[src/rtl/atm_txn_controller_pkg.sv]
// Shared types for the ATM transaction controller: FSM states and error codes.
package atm_pkg;

    typedef enum logic [2:0] {
        IDLE,
        WAIT_PIN,
        WAIT_AMT,
        CHECK,
        DISPENSE,
        EJECT,
        RETAIN,
        WAIT_REMOVE
    } atm_state_t;

    typedef enum logic [1:0] {
        ERR_NONE,
        ERR_TIMEOUT,
        ERR_AMOUNT,
        ERR_LOCKOUT
    } atm_err_t;

    // Only the two customer-input states run the inactivity timer.
    function automatic logic is_wait_state(input atm_state_t s);
        return (s == WAIT_PIN) || (s == WAIT_AMT);
    endfunction

endpackage

[src/rtl/atm_txn_controller_timer.sv]
// Inactivity down-counter: reload to TIMEOUT-1, count while enabled, flag expiry at zero.
module atm_timeout_timer #(
    parameter int TIMEOUT = 1024
) (
    input  logic clk,
    input  logic rst_n,
    input  logic reload,
    input  logic enable,
    output logic expired
);

    localparam int                CNT_W      = $clog2(TIMEOUT);
    localparam logic [CNT_W-1:0]  RELOAD_VAL = CNT_W'(TIMEOUT - 1);

    logic [CNT_W-1:0] cnt_q;
    logic [CNT_W-1:0] cnt_d;

    always_comb begin
        cnt_d = cnt_q;
        if (reload) begin
            cnt_d = RELOAD_VAL;
        end else if (enable && (cnt_q != '0)) begin
            cnt_d = cnt_q - 1'b1;
        end
    end

    // NOTE: async reset sits in the sensitivity list; every flop clears the moment rst_n falls.
    always_ff @(posedge clk or negedge rst_n) begin
        if (!rst_n) begin
            cnt_q <= '0;
        end else begin
            cnt_q <= cnt_d;
        end
    end

    // The count value present on entry is the first idle cycle, so TIMEOUT idle cycles elapse.
    assign expired = enable && (cnt_q == '0);

endmodule

[src/rtl/atm_txn_controller.sv]
// ATM transaction FSM: PIN with retry lockout, amount check, note-by-note dispense, card handling.
module atm_txn_controller
    import atm_pkg::*;
#(
    parameter int AMT_W     = 8,
    parameter int MAX_TRIES = 3,
    parameter int TIMEOUT   = 1024,
    parameter int MAX_NOTES = 40
) (
    input  logic             clk,
    input  logic             rst_n,
    input  logic             card_inserted,
    input  logic             pin_valid,
    input  logic             pin_correct,
    input  logic             amt_valid,
    input  logic [AMT_W-1:0] amt_req,
    input  logic [AMT_W-1:0] balance,
    output logic             note_req,
    input  logic             note_ack,
    output logic             card_eject,
    output logic             card_retain,
    output logic             txn_done,
    output logic [AMT_W-1:0] debit_amt,
    output logic [1:0]       err_code
);

    localparam int               TRY_W       = $clog2(MAX_TRIES + 1);
    localparam logic [TRY_W-1:0] TRY_LAST    = TRY_W'(MAX_TRIES - 1);
    localparam logic [AMT_W-1:0] MAX_NOTES_W = AMT_W'(MAX_NOTES);

    atm_state_t       state_q, state_d;
    atm_err_t         err_q, err_d;
    logic [TRY_W-1:0] tries_q, tries_d;
    logic [AMT_W-1:0] remaining_q, remaining_d;
    logic [AMT_W-1:0] amt_q, amt_d;
    logic [AMT_W-1:0] bal_q, bal_d;
    logic [AMT_W-1:0] debit_q, debit_d;
    logic             note_req_q, note_req_d;
    logic             card_eject_q, card_eject_d;
    logic             card_retain_q, card_retain_d;
    logic             txn_done_q, txn_done_d;

    logic timer_reload;
    logic timer_expired;
    logic wrong_pin_retry;
    logic amount_bad;

    atm_timeout_timer #(
        .TIMEOUT (TIMEOUT)
    ) u_timer (
        .clk     (clk),
        .rst_n   (rst_n),
        .reload  (timer_reload),
        .enable  (is_wait_state(state_q)),
        .expired (timer_expired)
    );

    assign amount_bad = (amt_q == '0) || (amt_q > MAX_NOTES_W) || (amt_q > bal_q);

    // NOTE: every variable gets a default before the case so no path leaves one unassigned (no latches).
    always_comb begin
        state_d         = state_q;
        err_d           = err_q;
        tries_d         = tries_q;
        remaining_d     = remaining_q;
        amt_d           = amt_q;
        bal_d           = bal_q;
        debit_d         = debit_q;
        txn_done_d      = 1'b0;
        wrong_pin_retry = 1'b0;

        case (state_q)
            IDLE: begin
                if (card_inserted) begin
                    state_d = WAIT_PIN;
                    tries_d = '0;
                end
            end
            WAIT_PIN: begin
                if (!card_inserted) begin
                    state_d = IDLE;
                end else if (pin_valid) begin
                    if (pin_correct) begin
                        state_d = WAIT_AMT;
                    end else if (tries_q == TRY_LAST) begin
                        tries_d = tries_q + 1'b1;
                        state_d = RETAIN;
                        err_d   = ERR_LOCKOUT;
                    end else begin
                        tries_d         = tries_q + 1'b1;
                        wrong_pin_retry = 1'b1;
                    end
                end else if (timer_expired) begin
                    state_d = EJECT;
                    err_d   = ERR_TIMEOUT;
                end
            end
            WAIT_AMT: begin
                if (!card_inserted) begin
                    state_d = IDLE;
                end else if (amt_valid) begin
                    amt_d   = amt_req;
                    bal_d   = balance;
                    state_d = CHECK;
                end else if (timer_expired) begin
                    state_d = EJECT;
                    err_d   = ERR_TIMEOUT;
                end
            end
            CHECK: begin
                if (!card_inserted) begin
                    state_d = IDLE;
                end else if (amount_bad) begin
                    state_d = EJECT;
                    err_d   = ERR_AMOUNT;
                end else begin
                    remaining_d = amt_q;
                    state_d     = DISPENSE;
                end
            end
            DISPENSE: begin
                // Card removal is deliberately not looked at: notes already requested must complete.
                if (note_ack) begin
                    if (remaining_q == AMT_W'(1)) begin
                        remaining_d = '0;
                        debit_d     = amt_q;
                        txn_done_d  = 1'b1;
                        err_d       = ERR_NONE;
                        state_d     = EJECT;
                    end else begin
                        remaining_d = remaining_q - 1'b1;
                    end
                end
            end
            EJECT, RETAIN: begin
                state_d = WAIT_REMOVE;
            end
            WAIT_REMOVE: begin
                if (!card_inserted) begin
                    state_d = IDLE;
                end
            end
            default: begin
                state_d = IDLE;
            end
        endcase

        timer_reload  = wrong_pin_retry ||
                        (is_wait_state(state_d) && (state_d != state_q));
        note_req_d    = (state_d == DISPENSE);
        card_eject_d  = (state_d == EJECT);
        card_retain_d = (state_d == RETAIN);
    end

    // NOTE: sequential state uses non-blocking assignments so all flops update from pre-edge values.
    always_ff @(posedge clk or negedge rst_n) begin
        if (!rst_n) begin
            state_q       <= IDLE;
            err_q         <= ERR_NONE;
            tries_q       <= '0;
            remaining_q   <= '0;
            amt_q         <= '0;
            bal_q         <= '0;
            debit_q       <= '0;
            note_req_q    <= 1'b0;
            card_eject_q  <= 1'b0;
            card_retain_q <= 1'b0;
            txn_done_q    <= 1'b0;
        end else begin
            state_q       <= state_d;
            err_q         <= err_d;
            tries_q       <= tries_d;
            remaining_q   <= remaining_d;
            amt_q         <= amt_d;
            bal_q         <= bal_d;
            debit_q       <= debit_d;
            note_req_q    <= note_req_d;
            card_eject_q  <= card_eject_d;
            card_retain_q <= card_retain_d;
            txn_done_q    <= txn_done_d;
        end
    end

    assign note_req    = note_req_q;
    assign card_eject  = card_eject_q;
    assign card_retain = card_retain_q;
    assign txn_done    = txn_done_q;
    assign debit_amt   = debit_q;
    assign err_code    = err_q;

    a_note_req_held: assert property (@(posedge clk) disable iff (!rst_n)
        (note_req_q && !note_ack) |=> note_req_q);

    a_eject_retain_excl: assert property (@(posedge clk) disable iff (!rst_n)
        !(card_eject_q && card_retain_q));

    a_debit_in_range: assert property (@(posedge clk) disable iff (!rst_n)
        txn_done_q |-> (debit_q <= MAX_NOTES_W));

endmodule

[config.mk]
export PLATFORM = ihp-sg13g2
export DESIGN_NAME = atm_txn_controller
export DESIGN_NICKNAME = d
export VERILOG_FILES = /design/src/rtl/atm_txn_controller_pkg.sv /design/src/rtl/atm_txn_controller_timer.sv /design/src/rtl/atm_txn_controller.sv
export SDC_FILE = /design/constraint.sdc
export NUM_CORES = 1
export LEC_CHECK = 0
export ABC_AREA = 1
export BUFFER_PORTS_ARGS = -buffer_cell sg13g2_buf_4
export CAP_MARGIN = 10
export CELL_PAD_IN_SITES_DETAIL_PLACEMENT = 0
export CELL_PAD_IN_SITES_GLOBAL_PLACEMENT = 1
export CORE_UTILIZATION = 46
export CTS_CLUSTER_SIZE = 8
export DETAILED_ROUTE_END_ITERATION = 8
export PLACE_DENSITY = 0.84
export SLEW_MARGIN = 40
export SYNTH_ARGS = -nofsm -noshare
export SYNTH_HDL_FRONTEND = slang
export SYNTH_HIERARCHICAL = 1
export SYNTH_SLANG_ARGS = --single-unit
[constraint.sdc]
create_clock -name clk -period 3.04 [get_ports clk]
set_clock_uncertainty 0.05 [all_clocks]
set_input_delay 0.608 -clock clk [delete_from_list [all_inputs] [get_ports clk]]
set_output_delay 0.608 -clock clk [all_outputs]
set_load 0.005 [all_outputs]
==> results of run 1 <==
-- through the flow --
stage	setup WS [ns]	instance area (um^2)	util, %	power [mW]	hold slack [ns]
floorplan	0.814	5290	-	2.28	0.220
global placement	0.500	5860	53.8	2.60	0.234
detailed placement	0.324	5860	53.8	2.61	0.242
CTS	0.275	6000	55.2	2.87	0.255
global route	0.139	6010	55.3	3.07	0.274
finish	0.414	6010	55.3	2.85	0.251
-- synthesized netlist by cell type (3+ instances only) --
cell      number
mux2_1         8
inv_1         34
dfrbpq_1      53
nand2_2        5
inv_2          6
nor2_1        46
nor2b_1        4
o21ai_1       23
nand3_1       33
buf_1          5
nand2b_1       6
nor2_2         5
nand2_1       76
nor3_1         5
a22oi_1        3
nand3b_1       6
a21oi_1       31
-- kinds of logic (layout without fill, tap and decap cells) --
logic type / after synthesis / count (layout) / synth area share (%)
compound gates: 60 / 60 / 10.7
xor+xnor: 4 / 4 / 1.10
buf+inv: 49 / 108 / 6.32
flops: 53 / 53 / 49.1
mux: 8 / 8 / 2.75
simple gates: 192 / 192 / 30.0
-- worst max path at each step --
stage	end	cells after the start	slack (ns)
3_5_place_dp	u_timer/cnt_q[5]	18	0.32
4_1_cts	u_timer/cnt_q[2]	18	0.27
2_1_floorplan	u_timer/cnt_q[1]	17	0.81
3_3_place_gp	u_timer/cnt_q[3]	18	0.50
5_1_grt	u_timer/cnt_q[5]	18	0.14
6_report	u_timer/cnt_q[2]	18	0.41
-- cells in the final DEF, fill, tap and decap left out --
master    instances
nand2_1          76
dfrbpq_1         53
nor2_1           46
buf_4            45
inv_1            37
nand3_1          33
a21oi_1          31
o21ai_1          23
buf_1            18
mux2_1            8
inv_2             6
nand3b_1          6
nand2b_1          6
nor2_2            5
nand2_2           5
nor3_1            4
nor2b_1           4
a22oi_1           3
inv_4             2
nor4_1            2
xor2_1            2
xnor2_1           2
nand4_1           2
nor3_2            2
nor4_2            1
a221oi_1          1
a21o_1            1
a21oi_2           1
-- routing by layer --
metal | GRT usage, % | part of all wire [%] | vias to the layer above
Metal5 | 0 | 0 | -
Metal3 | 10.6 | 45 | 46
Metal2 | 16.1 | 52 | 1082
Metal1 | - | - | 1356
Metal4 | 0.0919 | 3.3 | 0
-- power groups by stage --
stage               logic, mW  clock network [mW]  registers (mW)
finish                   1.03               0.257            1.56
global route             1.18               0.291            1.60
global placement         1.02                   0            1.58
floorplan               0.741                   0            1.54
detailed placement       1.03                   0            1.58
CTS                      1.04               0.266            1.57
-- critical path: cells and delay by family, from the launching register on --
kind	cells	cell delay (ns)
simple gates	15	1.80
buf+inv	2	0.32
flops	1	0.22
compound gates	1	0.12
-- registers in the layout, summed over array words and instances, names as in the netlist --
| register | count |
|---|---|
| card_eject | 1 |
| state_q | 3 |
| card_retain | 1 |
| bal_q | 8 |
| debit_amt | 8 |
| txn_done | 1 |
| amt_q | 8 |
| note_req | 1 |
| remaining_q | 8 |
| err_code | 2 |
| u_timer/cnt_q | 10 |
| tries_q | 2 |
-- timing repair --
| action | in CTS | in global routing |
|---|---|---|
| setup endpoints to repair | 0 | 8 |
| gates resized for setup | 0 | 1 |
| hold endpoints to repair | 0 | 0 |
| hold buffers | 0 | 0 |
-- cell type report --
cell class / count / area [um^2]
Inverter: 42 / 250
Clock inverter: 3 / 16.3
Timing Repair Buffer: 54 / 653
Multi-Input combinational cell: 264 / 2360
Sequential cell: 53 / 2600
Clock buffer: 9 / 131
Fill cell: 627 / 4870
==> results.sh, run 1 <==
export IMPL_place_hpwl_um=7120
export IMPL_p_int_mw=1.97
export IMPL_synth_area_mm2=0.00529
export IMPL_final_cells=425
export IMPL_drive_gt1_share_pct=15.8
export IMPL_cap_viol_max_count=0
export IMPL_final_hold_violation_count=0
export IMPL_design_portCount=37
export IMPL_grt_max_degree=9
export IMPL_combinationalPowerShare_pct=36.2
export IMPL_relSlewSlack_pct=90.0
export IMPL_numClockSinks=53
export IMPL_ys_ff_latch=53
export IMPL_grt_pass1_vias=2659
export IMPL_path_cells="nor2_2 -> nand4_1 -> nor3_2 -> nand3_1 -> nor3_2 -> nor2_1 -> nor2_1 -> nand3b_1 -> nand3_1 -> a21oi_1 -> nand3_1 -> nand2_1 -> nand2_1 -> inv_1 -> buf_1 -> nand2_2 -> nand2_1 -> nand2_1"
export IMPL_place_inst=413
export IMPL_wirelength_um=8970
export IMPL_dieHeight_um=142
export IMPL_antenna_found_initial=0
export IMPL_synth_top_area_share_pct=49.1
export IMPL_tapCellCount=0
export IMPL_whs_path_depth=2
export IMPL_worst_slew_pin_slew_ns=0.250
export IMPL_ys_types=28
export IMPL_end_kind="register"
export IMPL_rsz0062_at_grt="false"
export IMPL_avgRoutedWirePerCell_um=21.1
export IMPL_io_buffers=36
export IMPL_clk_latency_ns=0.24
export IMPL_leakage_nw=331
export IMPL_worstSetupStartpoint="u_timer/cnt_q[0]"
export IMPL_switching_share_pct=31.1
export IMPL_path_class="register to register"
export IMPL_powerDensity_mw_per_mm2=475
export IMPL_holdPathEnd="bal_q[4]"
export IMPL_rr_startpoint="u_timer/cnt_q[0]"
export IMPL_cts_tree="built"
export IMPL_grt_usage_pct=6.56
export IMPL_grt_first_pass_wirelength_um=15200
export IMPL_r2r_slack_ns=0.41
export IMPL_hold_class="register to register"
export IMPL_wl_metal2_um=4660
export IMPL_worstPathRequired_ns=3.11
export IMPL_wl_metal3_um=4010
export IMPL_start_util_pct=48.6
export IMPL_fin_crit_sh_pct=86.4
export IMPL_tns_ns=0
export IMPL_dieArea_mm2=0.0202
export IMPL_yosys_area_top_type="dfrbpq_1"
export IMPL_yosys_warnings=4
export IMPL_vdd_drop_max_mv=9.01
export IMPL_ff2ff_path_depth=18
export IMPL_postCtsSetupRepairBufs=0
export IMPL_setup_viol=0
export IMPL_ys_seq_area_share_pct=49.1
export IMPL_min_from="bal_q[4]"
export IMPL_ys_flop_type="dfrbpq_1"
export IMPL_antennaDiodeCount=0
export IMPL_htreeDepth=3
export IMPL_power_frac_seq_pct=54.8
export IMPL_cp_data_arrival_time_ns=2.69
export IMPL_cts_made_buffers=9
export IMPL_final_nets=447
export IMPL_power_switching_uw=888
export IMPL_viasPerCell=5.84
export IMPL_drv_fanout=0
export IMPL_max_stage_delay_ns=0.23
export IMPL_ant_nets=0
export IMPL_fmax_ghz=0.381
export IMPL_synth_net_count=389
export IMPL_slowest_stage="nand4_1"
export IMPL_netlist_instances=366
export IMPL_drcViolationCount=0
export IMPL_core_mm2=0.0109
export IMPL_std_cell_rows=27
export IMPL_fp_dieW_um=142
export IMPL_path_clk_slew_ns=0.05
export IMPL_crit_fanout=8
export IMPL_grt_overflow=0
export IMPL_clockPowerShare_pct=9.0
export IMPL_crit_path_frequent_cell="nand2_1"
export IMPL_globalplace_congestion=0.471
export IMPL_period_minus_slack_ns=2.63
export IMPL_first_iter_violations=168
export IMPL_vias=2484
export IMPL_start_kind="register"
export IMPL_slew_viol_final=0
export IMPL_clockBufferDepth=2
export IMPL_drt_first_pass_iters=4
export IMPL_outcome="finished, final reports clean"
export IMPL_synth_top_cells_by_area="dfrbpq_1 49%, nand2_1 10%, nor2_1 6.3%"
export IMPL_wl_metal4_um=296
export IMPL_root_buffer="buf_4"
export IMPL_syn_area_per_cell_um2=14.4
export IMPL_area_growth_pct=13.7
export IMPL_r2r_end="u_timer/cnt_q[2]"
(Power assumes the default switching activity.)
==> run 2, diff against run 1 <==
--- a/config.mk
+++ b/config.mk
@@ -10,10 +10,10 @@
 export CAP_MARGIN = 10
 export CELL_PAD_IN_SITES_DETAIL_PLACEMENT = 0
 export CELL_PAD_IN_SITES_GLOBAL_PLACEMENT = 1
-export CORE_UTILIZATION = 46
+export CORE_UTILIZATION = 41
 export CTS_CLUSTER_SIZE = 8
 export DETAILED_ROUTE_END_ITERATION = 8
-export PLACE_DENSITY = 0.84
+export PLACE_DENSITY = 0.79
 export SLEW_MARGIN = 40
 export SYNTH_ARGS = -nofsm -noshare
 export SYNTH_HDL_FRONTEND = slang
==> constraint.sdc (replaced) <==
create_clock -name clk -period 2.25 [get_ports clk]
set_clock_uncertainty 0.05 [all_clocks]
set_input_delay 0.45 -clock clk [delete_from_list [all_inputs] [get_ports clk]]
set_output_delay 0.45 -clock clk [all_outputs]
set_load 0.005 [all_outputs]
==> run 2 against run 1 <==
Net effect: wire length is essentially flat; largest power group unchanged; sequential cell count is the same; via count grew 2.8%; maximum frequency grew 30%; cell count grew 2.6%; highest routed layer unchanged; largest cell class unchanged.
==> results.sh, run 2 (synthesized netlist as in run 1, its figures left out) <==
export IMPL_leakage_nw=419
export IMPL_setup_viol=0
export IMPL_crit_fanout=5
export IMPL_place_hpwl_um=7180
export IMPL_grt_overflow=0
export IMPL_fp_dieW_um=149
export IMPL_worst_slew_pin_slew_ns=0.245
export IMPL_io_buffers=36
export IMPL_place_inst=423
export IMPL_drv_fanout=0
export IMPL_relSlewSlack_pct=90.2
export IMPL_dieHeight_um=149
export IMPL_tapCellCount=0
export IMPL_fin_crit_sh_pct=89.7
export IMPL_numClockSinks=53
export IMPL_max_stage_delay_ns=0.21
export IMPL_drcViolationCount=0
export IMPL_avgRoutedWirePerCell_um=20.6
export IMPL_first_iter_violations=163
export IMPL_fill_cells=761
export IMPL_rsz0062_at_grt="false"
export IMPL_drt_first_pass_iters=4
export IMPL_final_cells=436
export IMPL_viasPerCell=5.86
export IMPL_final_common_cell="nand2_1"
export IMPL_wirelength_um=8970
export IMPL_final_nets=458
export IMPL_fmax_ghz=0.496
export IMPL_std_cell_rows=29
export IMPL_path_clk_slew_ns=0.05
export IMPL_cap_viol_max_count=0
export IMPL_tns_ns=0
export IMPL_globalplace_congestion=0.468
export IMPL_grt_max_degree=9
export IMPL_dieArea_mm2=0.0221
export IMPL_start_util_pct=42.6
export IMPL_hold_class="register to register"
export IMPL_clockBufferDepth=2
export IMPL_htreeDepth=3
export IMPL_powerDensity_mw_per_mm2=639
export IMPL_top_register="u_timer/cnt_q"
export IMPL_outcome="finished, final reports clean"
export IMPL_ant_nets=0
export IMPL_grt_first_pass_wirelength_um=15000
export IMPL_end_kind="register"
export IMPL_antenna_found_initial=0
export IMPL_finish_utilization_pct=49.2
export IMPL_grt_usage_pct=5.88
export IMPL_fin_ws_ns=0.232
export IMPL_core_mm2=0.0124
export IMPL_design_portCount=37
export IMPL_cp_data_arrival_time_ns=2.09
export IMPL_antennaDiodeCount=0
export IMPL_most_common_layout_cells="75 x nand2_1, 50 x dfrbpq_1, 46 x nor2_1"
export IMPL_path_class="register to register"
export IMPL_vdd_drop_max_mv=7.59
export IMPL_drive_gt1_share_pct=17.4
export IMPL_hold_slack_ns=0.248
export IMPL_slowest_stage="dfrbpq_1"
export IMPL_ff2ff_path_depth=19
export IMPL_whs_path_depth=2
export IMPL_area_growth_pct=15.6
export IMPL_slew_viol_final=0
export IMPL_worstPathRequired_ns=2.32
export IMPL_final_hold_violation_count=0
export IMPL_grt_pass1_vias=2618
export IMPL_path_cells="nor2_2 -> nand4_1 -> nor3_2 -> nand3_1 -> nor3_2 -> nor2_1 -> nor2_1 -> nand3b_1 -> nand3_1 -> buf_1 -> nand3_1 -> a21oi_1 -> nand2_1 -> nand2_1 -> inv_2 -> buf_1 -> nand3_1 -> nand2_1 -> nand2_1"
export IMPL_clk_latency_ns=0.23
export IMPL_cts_made_buffers=9
export IMPL_largest_reg_flops=10
export IMPL_place_ws_ns=0.0960
export IMPL_cts_tree="built"
export IMPL_period_minus_slack_ns=2.02
export IMPL_vias=2553
export IMPL_root_buffer="buf_4"
export IMPL_start_kind="register"
[run 2: final cells by class]
class	instances	area (um^2)	area share, %
Clock buffer	9	131	2.14
Inverter	42	252	4.13
Clock inverter	3	16.3	0.267
Multi-Input combinational cell	264	2370	38.7
Timing Repair Buffer	65	740	12.1
Sequential cell	53	2600	42.6
[run 2: power by group]
group	internal (mW)	switching (mW)
sequential	1.90	0.219
combinational	0.648	0.790
clock	0.152	0.195
total	2.70	1.20
[run 2: timing repair]
| action | in CTS | in global routing |
|---|---|---|
| endpoints found under the setup margin | 0 | 10 |
| hold buffers | 0 | 0 |
| resized for setup | 0 | 8 |
| setup buffers | 0 | 1 |
[run 2: critical path, delay by kind of cell (launching register included)]
family	cells	cell delay, ns
flip-flops	1	0.21
buffers and inverters	3	0.30
AO/OA/AOI/OAI	1	0.08
AND/OR/NAND/NOR	15	1.28
[run 2: per-layer routing]
| layer | share of wire [%] | global-route usage, % | wire, um |
|---|---|---|---|
| Metal2 | 53 | 14.5 | 4740 |
| Metal3 | 45 | 9.50 | 4040 |
| Metal4 | 2.1 | 0.0417 | 191 |
| Metal5 | 0 | 0 | 0 |
[run 2: worst paths after layout]
check	startpoint	endpoint	slack, ns
max	u_timer/cnt_q[0]	u_timer/cnt_q[6]	0.23
min	bal_q[4]	bal_q[4]	0.25
max reg2reg	u_timer/cnt_q[0]	u_timer/cnt_q[6]	0.23
min reg2reg	bal_q[4]	bal_q[4]	0.25
max in group asynchronous	rst_n	tries_q[0]	1.25
min in group asynchronous	rst_n	amt_q[7]	0.38
[run 2: stage by stage]
step	cell area [um^2]	total power [mW]
2_1_floorplan	5290	3.08
3_3_place_gp	5930	3.53
3_5_place_dp	5930	3.55
4_1_cts	6080	3.91
5_1_grt	6110	4.19
6_report	6110	3.90
==> run 3, diff against run 2 <==
--- a/config.mk
+++ b/config.mk
@@ -8,12 +8,10 @@
 export ABC_AREA = 1
 export BUFFER_PORTS_ARGS = -buffer_cell sg13g2_buf_4
 export CAP_MARGIN = 10
-export CELL_PAD_IN_SITES_DETAIL_PLACEMENT = 0
-export CELL_PAD_IN_SITES_GLOBAL_PLACEMENT = 1
-export CORE_UTILIZATION = 41
+export CORE_UTILIZATION = 53
 export CTS_CLUSTER_SIZE = 8
 export DETAILED_ROUTE_END_ITERATION = 8
-export PLACE_DENSITY = 0.79
+export PLACE_DENSITY = 0.8
 export SLEW_MARGIN = 40
 export SYNTH_ARGS = -nofsm -noshare
 export SYNTH_HDL_FRONTEND = slang
==> run 3 against run 2 <==
Net effect: worst hold slack improved by 0.0028 ns; sequential share of layout area fell by 0.27 points; combinational power barely moved; sequential cell count did not move; largest cell class unchanged.
==> results.sh, run 3 (synthesized netlist as in run 1, its figures left out) <==
export IMPL_clockBufferDepth=2
export IMPL_worst_slew_pin_slew_ns=0.228
export IMPL_vdd_drop_max_mv=5.93
export IMPL_antennaDiodeCount=0
export IMPL_clockPowerShare_pct=9.0
export IMPL_drive_gt1_share_pct=17.4
export IMPL_htreeDepth=3
export IMPL_finish_utilization_pct=62.9
export IMPL_final_hold_violation_count=0
export IMPL_cap_viol_max_count=0
export IMPL_relSlewSlack_pct=90.9
export IMPL_drcViolationCount=0
export IMPL_cts_made_buffers=9
export IMPL_start_kind="register"
export IMPL_grt_pass1_vias=2487
export IMPL_first_iter_violations=219
export IMPL_power_frac_seq_pct=53.8
export IMPL_core_mm2=0.00977
export IMPL_dieArea_mm2=0.0182
export IMPL_final_nets=458
export IMPL_path_clk_slew_ns=0.05
export IMPL_fin_crit_sh_pct=93.6
export IMPL_final_common_cell="nand2_1"
export IMPL_power_switching_mw=1.23
export IMPL_antenna_found_initial=0
export IMPL_p_int_mw=2.72
export IMPL_fill_cells=513
export IMPL_place_hpwl_um=6880
export IMPL_crit_fanout=5
export IMPL_fmax_ghz=0.475
export IMPL_root_buffer="buf_4"
export IMPL_end_kind="register"
export IMPL_cts_tree="built"
export IMPL_grt_first_pass_wirelength_um=14500
export IMPL_drv_fanout=0
export IMPL_seqCellArea_mm2=0.00260
export IMPL_leakage_nw=263
export IMPL_setup_viol=0
export IMPL_grt_usage_pct=7.06
export IMPL_tapCellCount=0
export IMPL_std_cell_rows=26
export IMPL_design_portCount=37
export IMPL_period_minus_slack_ns=2.11
export IMPL_multi_input_comb_area_mm2=0.00237
export IMPL_numClockSinks=53
export IMPL_powerDensity_mw_per_mm2=642
export IMPL_hold_class="register to register"
export IMPL_clk_latency_ns=0.24
export IMPL_vias=2565
export IMPL_largest_reg_flops=10
export IMPL_final_cells=436
export IMPL_top_register="u_timer/cnt_q"
export IMPL_combinationalPowerShare_pct=37.2
export IMPL_worstPathRequired_ns=2.33
export IMPL_cp_data_arrival_time_ns=2.18
export IMPL_start_util_pct=54.1
export IMPL_avgRoutedWirePerCell_um=19.9
export IMPL_ant_nets=0
export IMPL_globalplace_congestion=0.500
export IMPL_place_inst=417
export IMPL_grt_overflow=0
export IMPL_dieHeight_um=135
export IMPL_outcome="finished, final reports clean"
export IMPL_fin_area_mm2=0.00614
export IMPL_path_class="register to register"
export IMPL_most_common_layout_cells="75 x nand2_1, 51 x dfrbpq_1, 45 x nor2_1, 45 x buf_4, 36 x inv_1"
export IMPL_slew_viol_final=0
export IMPL_viasPerCell=5.88
export IMPL_switching_share_pct=31.1
export IMPL_placed_area_mm2=0.00592
export IMPL_grt_max_degree=9
export IMPL_fp_dieW_um=135
export IMPL_drt_first_pass_iters=4
export IMPL_wirelength_um=8690
export IMPL_area_growth_pct=16.2
export IMPL_io_buffers=36
run 3: layer usage:
layer	part of all wire, %	routed length [um]	up-vias	GRT usage, %
Metal4	2.8	243	0	0
Metal3	43	3710	51	10.5
Metal5	0	0	-	0
Metal2	55	4740	1137	18.7
Metal1	-	-	1377	-
run 3: power by group through the flow:
stage	clock network, mW	registers, mW	logic [mW]
2_1_floorplan	0	2.08	1.00
3_3_place_gp	0	2.12	1.38
3_5_place_dp	0	2.14	1.43
4_1_cts	0.363	2.12	1.43
5_1_grt	0.407	2.16	1.66
6_report	0.354	2.12	1.47
run 3: final timing paths:
check                                 start          endpoint  slack [ns]  cells after the start
max                        u_timer/cnt_q[0]  u_timer/cnt_q[2]        0.14                     18
min                                bal_q[4]          bal_q[4]        0.25                      2
max reg2reg                u_timer/cnt_q[0]  u_timer/cnt_q[2]        0.14                     18
min reg2reg                        bal_q[4]          bal_q[4]        0.25                      2
max in group asynchronous             rst_n      debit_amt[7]        1.18                      4
min in group asynchronous             rst_n          note_req        0.36                      1
run 3: worst max-delay path, stage by stage (launching register included):
cell	delay (ns)
dfrbpq_2	0.21
nor2_2	0.07
nand4_1	0.15
nor3_2	0.17
nand3_1	0.18
nor3_2	0.15
nor2_2	0.05
nor2_1	0.05
nand3b_1	0.08
nand3_1	0.16
a21oi_1	0.12
nand3_1	0.09
nand2_1	0.05
nand2_2	0.08
buf_2	0.11
a21oi_1	0.07
nand2_1	0.07
nand2_1	0.05
nand2_1	0.04
run 3: area by class of cell:
cell class              instances  share of cell area (%)
clock inverters                 3                   0.266
repair buffers                 65                    12.5
inverters                      42                    4.17
multi-input cells             264                    38.6
clock buffers                   9                    2.13
flip-flops and latches         53                    42.3
run 3: repair_timing:
item / 4_1_cts / 5_1_grt
hold endpoints to repair: 0 / 0
resized for setup: 0 / 9
hold buffers: 0 / 0
setup buffers: 0 / 8
setup endpoints to repair: 0 / 10
run 3: stage by stage:
step	hold WS, ns	setup slack (ns)	setup TNS (ns)	power [mW]
after global placement	0.232	0.0581	0	3.51
after detailed placement	0.241	0.0463	0	3.57
final	0.250	0.145	0	3.94
after CTS	0.255	0.0164	0	3.92
after global routing	0.266	-0.0134	-0.0263	4.23
after floorplan	0.220	0.0243	0	3.08
